**src/rtl/ext_arbiter.sv**
```systemverilog
// Two-requester round-robin arbiter feeding a shared immediate extender.
// The single result register has one cycle of latency and a valid/ready output.
module ext_arbiter #(
  parameter int unsigned RR_INIT = 0,
  parameter int unsigned CNT_W   = 8
) (
  input  logic             clk,
  input  logic             rst_n,
  input  logic             req0_valid,
  input  logic [15:0]      req0_data,
  input  logic [1:0]       req0_op,
  output logic             req0_ready,
  input  logic             req1_valid,
  input  logic [15:0]      req1_data,
  input  logic [1:0]       req1_op,
  output logic             req1_ready,
  output logic             rsp_valid,
  input  logic             rsp_ready,
  output logic [31:0]      rsp_data,
  output logic             rsp_id,
  output logic             rsp_err,
  output logic [CNT_W-1:0] done_cnt
);

  localparam logic [1:0] OpZero    = 2'd0;
  localparam logic [1:0] OpSigned  = 2'd1;
  localparam logic [1:0] OpHighPos = 2'd2;

  typedef enum logic [0:0] {StEmpty, StFull} state_e;

  state_e           state_q, state_d;
  logic             prio_q, prio_d;
  logic [31:0]      data_q, data_d;
  logic             id_q, id_d;
  logic             err_q, err_d;
  logic [CNT_W-1:0] cnt_q, cnt_d;

  logic        can_accept;
  logic        both_valid;
  logic        grant1;
  logic        xfer;
  logic        consume;
  logic [15:0] sel_data;
  logic [1:0]  sel_op;
  logic [31:0] ext_data;
  logic        ext_err;

  assign can_accept = (state_q == StEmpty) || rsp_ready;
  assign both_valid = req0_valid && req1_valid;
  // Under contention the pointer decides; otherwise whoever is valid wins.
  assign grant1     = both_valid ? prio_q : req1_valid;
  assign xfer       = req0_ready || req1_ready;
  assign consume    = (state_q == StFull) && rsp_ready;

  assign sel_data = grant1 ? req1_data : req0_data;
  assign sel_op   = grant1 ? req1_op   : req0_op;

  always_comb begin
    ext_data = 32'd0;
    ext_err  = 1'b0;
    unique case (sel_op)
      OpZero:    ext_data = {16'd0, sel_data};
      OpSigned:  ext_data = {{16{sel_data[15]}}, sel_data};
      OpHighPos: ext_data = {sel_data, 16'd0};
      default:   ext_err  = 1'b1;
    endcase
  end

  // State register.
  always_ff @(posedge clk or negedge rst_n) begin
    if (!rst_n) begin
      state_q <= StEmpty;
    end else begin
      state_q <= state_d;
    end
  end

  // Next-state logic.
  always_comb begin
    state_d = state_q;
    if (xfer) begin
      state_d = StFull;
    end else if (consume) begin
      state_d = StEmpty;
    end
  end

  // Output logic.
  always_comb begin
    rsp_valid  = (state_q == StFull);
    req0_ready = can_accept && req0_valid && !grant1;
    req1_ready = can_accept && req1_valid && grant1;
    rsp_data   = data_q;
    rsp_id     = id_q;
    rsp_err    = err_q;
    done_cnt   = cnt_q;
  end

  always_comb begin
    data_d = data_q;
    id_d   = id_q;
    err_d  = err_q;
    prio_d = prio_q;
    cnt_d  = cnt_q;
    if (xfer) begin
      data_d = ext_data;
      id_d   = grant1;
      err_d  = ext_err;
      if (both_valid) begin
        prio_d = !grant1;
      end
    end
    if (consume) begin
      cnt_d = cnt_q + CNT_W'(1);
    end
  end

  always_ff @(posedge clk or negedge rst_n) begin
    if (!rst_n) begin
      data_q <= 32'd0;
      id_q   <= 1'b0;
      err_q  <= 1'b0;
      prio_q <= 1'(RR_INIT);
      cnt_q  <= '0;
    end else begin
      data_q <= data_d;
      id_q   <= id_d;
      err_q  <= err_d;
      prio_q <= prio_d;
      cnt_q  <= cnt_d;
    end
  end

endmodule

```
**config.mk**
```make
export PLATFORM = ihp-sg13g2
export DESIGN_NAME = ext_arbiter
export DESIGN_NICKNAME = d
export VERILOG_FILES = /design/src/rtl/ext_arbiter.sv
export SDC_FILE = /design/constraint.sdc
export NUM_CORES = 1
export LEC_CHECK = 0
export BUFFER_PORTS_ARGS = -buffer_cell sg13g2_buf_2
export CAP_MARGIN = 0
export CORE_AREA = 35 35 139 194
export DETAILED_ROUTE_END_ITERATION = 16
export DIE_AREA = 0 0 174 229
export MAX_ROUTING_LAYER = Metal4
export PLACE_DENSITY = 0.57
export SYNTH_ARGS = -nofsm -noshare
export SYNTH_HDL_FRONTEND = slang
export SYNTH_SLANG_ARGS = --single-unit
```
**constraint.sdc**
```tcl
create_clock -name clk -period 2.6 [get_ports clk]
set_clock_uncertainty 0.15 [all_clocks]
set_input_delay 0.52 -clock clk [delete_from_list [all_inputs] [get_ports clk]]
set_output_delay 0.52 -clock clk [all_outputs]
set_load 0.02 [all_outputs]
```
==> summary.md, run 1 <==
| Metric | Value |
|---|---|
| Status | finished clean |
| LEAKAGE | around 700 nW |
| Power per Cell Area | around 400 nW/um^2 |
| Detailed Place HPWL | about 9900 um |
| Via/cell ratio | ~5.6 |
| Cell repeated most along the worst path | buf_2 |
| WL per Instance | approximately 32 um |
| WL Metal4 | 255 um |
| WP buf/inv | 2 |
| Multi-input gate area | around 1900 sq um |
| Gr usage total | 0.0544 |
| CP required | 1.93 ns |
| Flop-to-flop setup slack | 1.11 ns |
| Fmax | a little under 600 MHz |
| #FFs+latches synth | 44 |
| Tcrit/Tclk final | 0.656 |
| Reg2reg end | rsp_data[23]$_DFFE_PN0P_ |
| Metal2 WL | around 7000 um |
| Slowest cell on crit path | buf_2 |
| Final setup fails | 0 |
| Syn Inst Count | 250 |
| Placed cell areas | around 5000 sq um |
| Max-fanout violation count | 0 |
| Maximum root-to-sink buffer count | 2 |
| DR DRC count | 0 |
| Path length in cells of the critical path | 5 |
| Tmin final | 1.71 ns |
| Hold Vio Cnt, Final | 0 |
| Slew Viols, Final | 0 |
| Top-Level Pins | 86 |
| Worst Setup EP | req1_ready |
| Yosys top cell area share | 0.503 |
| CP peak stage delay | 0.13 ns |
| Worst rel slew slack | 0.796 |
| Ys Warns | 1 |
| Metal3 routed WL | approximately 4300 um |
| Post-route cell area | 5270 sq um |
| Critical Path End Type | output pin |
| Syn Area/Cell | 17.1 sq um |
| Crit path kind | input pin to output pin |
| Fraction of layout cells with a size suffix above 1 | 0.286 |
| Max cap viols | 0 |
| Synth area leaders | dfrbpq_1, nand2_1, mux2_1 |
| Max VDD drop | between 5000 and 6000 uV |
| Yosys top cell by area | dfrbpq_1 |
| Most common cell in the synthesized netlist | nand2_1 |
| Worst skew pair latency | between 0.15 and 0.2 ns |
| Postcts setup bufs | 0 |
| Worst hold slack | between 0.1 and 0.15 ns |
| Final #Nets | between 300 and 400 |
| Routability cong. | about 0.63 |
| H-tree depth | 3 |
| Vias in the first global route | 2,124 |
| Initial antenna violation count | 0 |
| Clock sink count | between 40 and 50 |
| DRT Wirelength | between 10,000 and 15,000 um |
| Number of fill cells | 1,092 |
| Cell family with most CP delay | simple AND/OR/NAND/NOR gates |
| Sequential cell area | ~2200 sq um |
| Crit path DAT | around 1.0 ns |
| Die W | about 170 um |
| CP Cell Sequence | buf_2, nand2b_2, nand2_2, nor2_1, buf_2 |
| Largest net degree at the start of global routing | 9 |
| Hold_buf cts | 0 |
| Worst setup SP type | input pin |
| Reg2reg path depth | 6 |
| DR iter-0 viols | 86 |
| Tap Cells | 0 |
| Crit Reg-Reg Startpoint | prio_q$_DFFE_PN0P_ |
| Worst-path maximum fanout | 7 |
| Starting Density | 0.267 |
| Die area | about 40,000 sq um |
| Hold Path Class | register to register |
| # rows | approximately 40 |
| Vias | roughly 2,000 |
| Synth cell types | 24 |
| TritonCTS Buffers | 9 |
| Number of inserted diodes | 0 |
| Root Buffer | buf_8 |
| CTS resizes | 0 |
| Beginning of the critical path | rsp_ready |
| Post-route ant nets | 0 |
| Slew @ Worst Pin | between 0.5 and 0.6 ns |
| Post-synthesis sequential area ratio | 0.503 |
| Clock Pin Slew Worst Setup and Hold Paths | roughly 0.03 ns |
| DRT Pass-1 Iters | 4 |
| Total core area | roughly 16,000 sq um |
| Mapped Nets | roughly 290 |
| Mapped Area | approximately 4300 sq um |
| Total negative slack | 0 ns |
| PortBufs | 85 |
| Tot Pwr | approximately 0.0021 W |
| RSZ-0062 raised after global routing | no |
| Main synth FF type | dfrbpq_1 |
| GRT overflow | 0 |
| Synth top cells by count | nand2_1, dfrbpq_1, nand2b_1 |
| CTS tree | built |
| First-pass GRT wire length | between 15,000 and 20,000 um |
| Die span in y | ~230 um |
| Area growth syn-to-layout | 23.1% |
## layer usage
| layer | track usage | share of wire |
|---|---|---|
| Metal4 | 0 | 0.022 |
| Metal5 | - | 0 |
| Metal3 | 0.0517 | 0.37 |
| Metal2 | 0.112 | 0.60 |
## report_power, final
| group | total, W | switching [W] | internal (W) |
|---|---|---|---|
| registers | 0.00119 | 0.0000659 | 0.00113 |
| logic | 0.000482 | 0.000270 | 0.000212 |
| clock network | 0.000436 | 0.000177 | 0.000259 |
## metrics by stage
step                      cells   util  setup WS, ns
after floorplan             250      -         0.865
after global placement      344  0.314         0.760
after detailed placement    344  0.314         0.724
after CTS                   357  0.328         0.886
after global routing        357  0.328         0.792
final                       357  0.328         0.895
## cell families after synthesis
group / Yosys count / synth area share
flops: 44 / 0.503
simple gates: 124 / 0.240
xor+xnor: 9 / 0.0305
mux: 19 / 0.0805
compound gates: 36 / 0.0974
buf+inv: 18 / 0.0487
## cell usage in the layout, fill, tap and decap left out, drive strengths merged
| master | synthesis | routed |
|---|---|---|
| nand2b | 32 | 32 |
| nand2 | 58 | 58 |
| o21ai | 19 | 19 |
| nor3 | 2 | 2 |
| buf | 17 | 120 |
| inv | 1 | 5 |
| mux2 | 19 | 19 |
| a21o | 1 | 1 |
| a221oi | 16 | 16 |
| xor2 | 3 | 3 |
| nand4 | 1 | 1 |
| dfrbpq | 44 | 44 |
| nor2 | 19 | 19 |
| and2 | 3 | 3 |
| or2 | 1 | 1 |
| xnor2 | 6 | 6 |
| nor2b | 6 | 6 |
| nand3 | 2 | 2 |
## area by class of cell
type	instances	share of cell area
clock buffer	9	0.0402
clock inverter	4	0.00413
inverter	1	0.00103
multi-input combinational	188	0.364
sequential	44	0.409
timing repair buffer	111	0.182
## registers in the layout, summed over array words and instances (netlist names)
| signal | count |
|---|---|
| rsp_data | 32 |
| rsp_err | 1 |
| done_cnt | 8 |
| rsp_valid | 1 |
| prio_q | 1 |
| rsp_id | 1 |
## tightest hold or removal path, cell delays in order (launching register included)
cell and delay (ns):
dfrbpq_1 0.17, nand2_1 0.03, o21ai_1 0.04
## worst min-delay path by stage
| stage | startpoint | endpoint | depth (start not counted) | slack [ns] |
|---|---|---|---|---|
| after floorplan | prio_q$_DFFE_PN0P_ | prio_q$_DFFE_PN0P_ | 1 | 0.11 |
| after global placement | done_cnt[7]$_DFFE_PN0P_ | done_cnt[7]$_DFFE_PN0P_ | 1 | 0.12 |
| after detailed placement | done_cnt[7]$_DFFE_PN0P_ | done_cnt[7]$_DFFE_PN0P_ | 1 | 0.12 |
| after CTS | done_cnt[7]$_DFFE_PN0P_ | done_cnt[7]$_DFFE_PN0P_ | 1 | 0.13 |
| after global routing | rsp_data[0]$_DFFE_PN0P_ | rsp_data[0]$_DFFE_PN0P_ | 2 | 0.15 |
| final | rsp_data[31]$_DFFE_PN0P_ | rsp_data[31]$_DFFE_PN0P_ | 2 | 0.13 |
Power figures use the tool's default switching activity.
==> inputs of run 2 (changes only) <==
--- a/config.mk
+++ b/config.mk
@@ -11,7 +11,7 @@
 export DETAILED_ROUTE_END_ITERATION = 16
 export DIE_AREA = 0 0 174 229
 export MAX_ROUTING_LAYER = Metal4
-export PLACE_DENSITY = 0.57
+export PLACE_DENSITY = 0.59
 export SYNTH_ARGS = -nofsm -noshare
 export SYNTH_HDL_FRONTEND = slang
 export SYNTH_SLANG_ARGS = --single-unit
==> constraint.sdc (replaced) <==
create_clock -name clk -period 1.5 [get_ports clk]
set_clock_uncertainty 0.15 [all_clocks]
set_input_delay 0.3 -clock clk [delete_from_list [all_inputs] [get_ports clk]]
set_output_delay 0.3 -clock clk [all_outputs]
set_load 0.02 [all_outputs]
==> run 2 against run 1 <==
- non-clock buffer count rose by 6
- largest power group unchanged
- worst setup slack got worse by 0.69 ns
- routed wire length rose by 0.45%
- clock-buffer cell count did not move
- critical path type unchanged
- first-iteration DRC count fell by 13%
- total power rose by 75%
- critical path depth did not move
- worst hold slack improved by 0.00061 ns
- via count rose by 1.9%
==> summary.md, run 2 (same netlist as run 1, synthesis figures left out) <==
| Metric | Value |
|---|---|
| H-tree depth | 3 (unchanged) |
| Max-fanout violation count | 0 (unchanged) |
| Initial antenna violation count | 0 (unchanged) |
| Max VDD drop | 12,900 uV (was 5520 uV) |
| Final setup margin | 0.206 ns (was 0.895 ns) |
| Final #Nets | 402 (was 396) |
| First-pass GRT wire length | 16,700 um (was 16,500 um) |
| Seq pwr share | 0.562 (was 0.565) |
| Slowest cell on crit path | buf_2 (unchanged) |
| Starting Density | 0.267 (unchanged) |
| Slew Viols, Final | 0 (unchanged) |
| Vias | 2,037 (was 1,999) |
| Clk pwr share | 0.204 (was 0.206) |
| Crit path DAT | 0.84 ns (was 1.04 ns) |
| Critical Path End Type | output pin (unchanged) |
| CP required | 1.05 ns (was 1.93 ns) |
| Total core area | 16,100 sq um (unchanged) |
| CTS resizes | 0 (unchanged) |
| Slew @ Worst Pin | 0.264 ns (was 0.512 ns) |
| Worst rel slew slack | 0.895 (was 0.796) |
| NetSw | 0.000898 W (was 0.000512 W) |
| Vias in the first global route | 2,218 (was 2,124) |
| Top-Level Pins | 86 (unchanged) |
| Detailed Place HPWL | 10,100 um (was 9870 um) |
| LEAKAGE | 691 nW (was 697 nW) |
| Cell family with most CP delay | simple AND/OR/NAND/NOR gates (unchanged) |
| Area growth syn-to-layout | 25.4% (was 23.1%) |
| Gr usage total | 0.0548 (was 0.0544) |
| DR iter-0 viols | 75 (was 86) |
| Hold Path Class | register to register (unchanged) |
| Maximum root-to-sink buffer count | 2 (unchanged) |
| Hold_buf cts | 0 (unchanged) |
| RSZ-0062 raised after global routing | no (unchanged) |
| Largest net degree at the start of global routing | 9 (unchanged) |
| Max cap viols | 0 (unchanged) |
| Status | finished clean (unchanged) |
| Tap Cells | 0 (unchanged) |
| Total negative slack | 0 ns (unchanged) |
| # rows | 41 (unchanged) |
| Number of inserted diodes | 0 (unchanged) |
| Cell repeated most along the worst path | buf_2 (unchanged) |
| Fraction of layout cells with a size suffix above 1 | 0.303 (was 0.286) |
| Pre-CTS WS | 0.0858 ns (was 0.724 ns) |
| CP peak stage delay | 0.13 ns (about the same) |
| Max FFs per register | 32 (unchanged) |
| Tmin final | approximately 1.3 ns |
| DRT Wirelength | 11,500 um (about the same) |
| Internal Power | 0.00279 W (was 0.00160 W) |
| WL per Instance | 31.7 um (was 32.1 um) |
| GRT overflow | 0 (unchanged) |
| Die W | 174 um (unchanged) |
| WP buf/inv | 2 (unchanged) |
| Commonest non-fill, non-tap cell in the layout | buf_2 (unchanged) |
| Via/cell ratio | 5.61 (was 5.60) |
| Worst-path maximum fanout | 8 (was 7) |
| Final Core Density | 0.334 (was 0.328) |
| Clock sink count | 44 (unchanged) |
| Tcrit/Tclk final | 0.863 |
| CTS tree | built (unchanged) |
| CP Cell Sequence | buf_2, nand2b_2, nand2_2, nor2_1, buf_2 (unchanged) |
| DR DRC count | 0 (unchanged) |
| Most frequent cells in the layout | buf_2, nand2_1, dfrbpq_1, nand2b_1, buf_1 (unchanged) |
| Root Buffer | buf_8 (unchanged) |
| Flop-to-flop setup slack | 0.28 ns (was 1.11 ns) |
| Clock Pin Slew Worst Setup and Hold Paths | 0.03 ns (about the same) |
| PortBufs | 85 (unchanged) |
| TritonCTS Buffers | 9 (unchanged) |
| Routability cong. | 0.645 (was 0.633) |
| Final setup fails | 0 (unchanged) |
| Gate power share | 0.234 (was 0.228) |
| DRT Pass-1 Iters | 4 (unchanged) |
| Power per Cell Area | 687 nW/um^2 (was 400 nW/um^2) |
| Crit path kind | input pin to output pin (unchanged) |
| Postcts setup bufs | 0 (unchanged) |
| Worst setup SP type | input pin (unchanged) |
| Worst skew pair latency | 0.18 ns (was 0.17 ns) |
| Post-route ant nets | 0 (unchanged) |
| Fmax | just under 800 MHz |
| Hold Vio Cnt, Final | 0 (unchanged) |
| Sw frac | 0.243 (about the same) |
| Die span in y | 229 um (unchanged) |
| Die area | 39,800 sq um (unchanged) |
[run 2: changes by cell type in the layout (fill, tap and decap cells not counted)]
cell	previous run	this run
buf_8	9	11
buf_1	26	24
buf_4	0	2
buf_2	85	89
[run 2: area by class of cell]
class                   count  area (sq um)
flip-flops and latches     44          2160
repair buffers            117          1060
multi-input cells         188          1920
clock buffers               9           212
inverters                   1          5.44
fillers                  1079         10700
clock inverters             4          21.8
[run 2: worst paths after layout]
check	startpoint	to	cells after the start
max in group asynchronous	rst_n	rsp_data[5]$_DFFE_PN0P_	2
max reg2reg	prio_q$_DFFE_PN0P_	rsp_data[11]$_DFFE_PN0P_	6
min reg2reg	rsp_data[13]$_DFFE_PN0P_	rsp_data[13]$_DFFE_PN0P_	2
min	rsp_data[13]$_DFFE_PN0P_	rsp_data[13]$_DFFE_PN0P_	2
min in group asynchronous	rst_n	rsp_data[4]$_DFFE_PN0P_	1
max	rsp_ready	req1_ready	5
[run 2: routing by layer]
| metal | global-route usage | wire length [um] | vias up |
|---|---|---|---|
| Metal5 | - | 0 | - |
| Metal2 | 0.110 | 6950 | 908 |
| Metal3 | 0.0547 | 4430 | 33 |
| Metal1 | - | - | 1096 |
| Metal4 | 0 | 139 | 0 |
[run 2: through the flow]
step	instance area, sq um	hold slack (ns)	total power (W)	instances
2_1_floorplan	4280	0.108	0.00257	250
3_3_place_gp	5140	0.119	0.00296	350
3_5_place_dp	5140	0.124	0.00298	350
4_1_cts	5370	0.132	0.00374	363
5_1_grt	5370	0.146	0.00387	363
6_report	5370	0.129	0.00369	363
[run 2: tightest hold or removal path: stages, from the launching register on]
cell and delay, ns:
dfrbpq_1 0.17, nand2_1 0.03, o21ai_1 0.04
[run 2: power by group through the flow]
stage | clock (W) | combinational [W] | sequential, W
after global routing | 0.000821 | 0.000951 | 0.00210
after CTS | 0.000769 | 0.000892 | 0.00208
after global placement | 0 | 0.000880 | 0.00208
final | 0.000753 | 0.000862 | 0.00208
after floorplan | 0 | 0.000352 | 0.00222
after detailed placement | 0 | 0.000890 | 0.00209
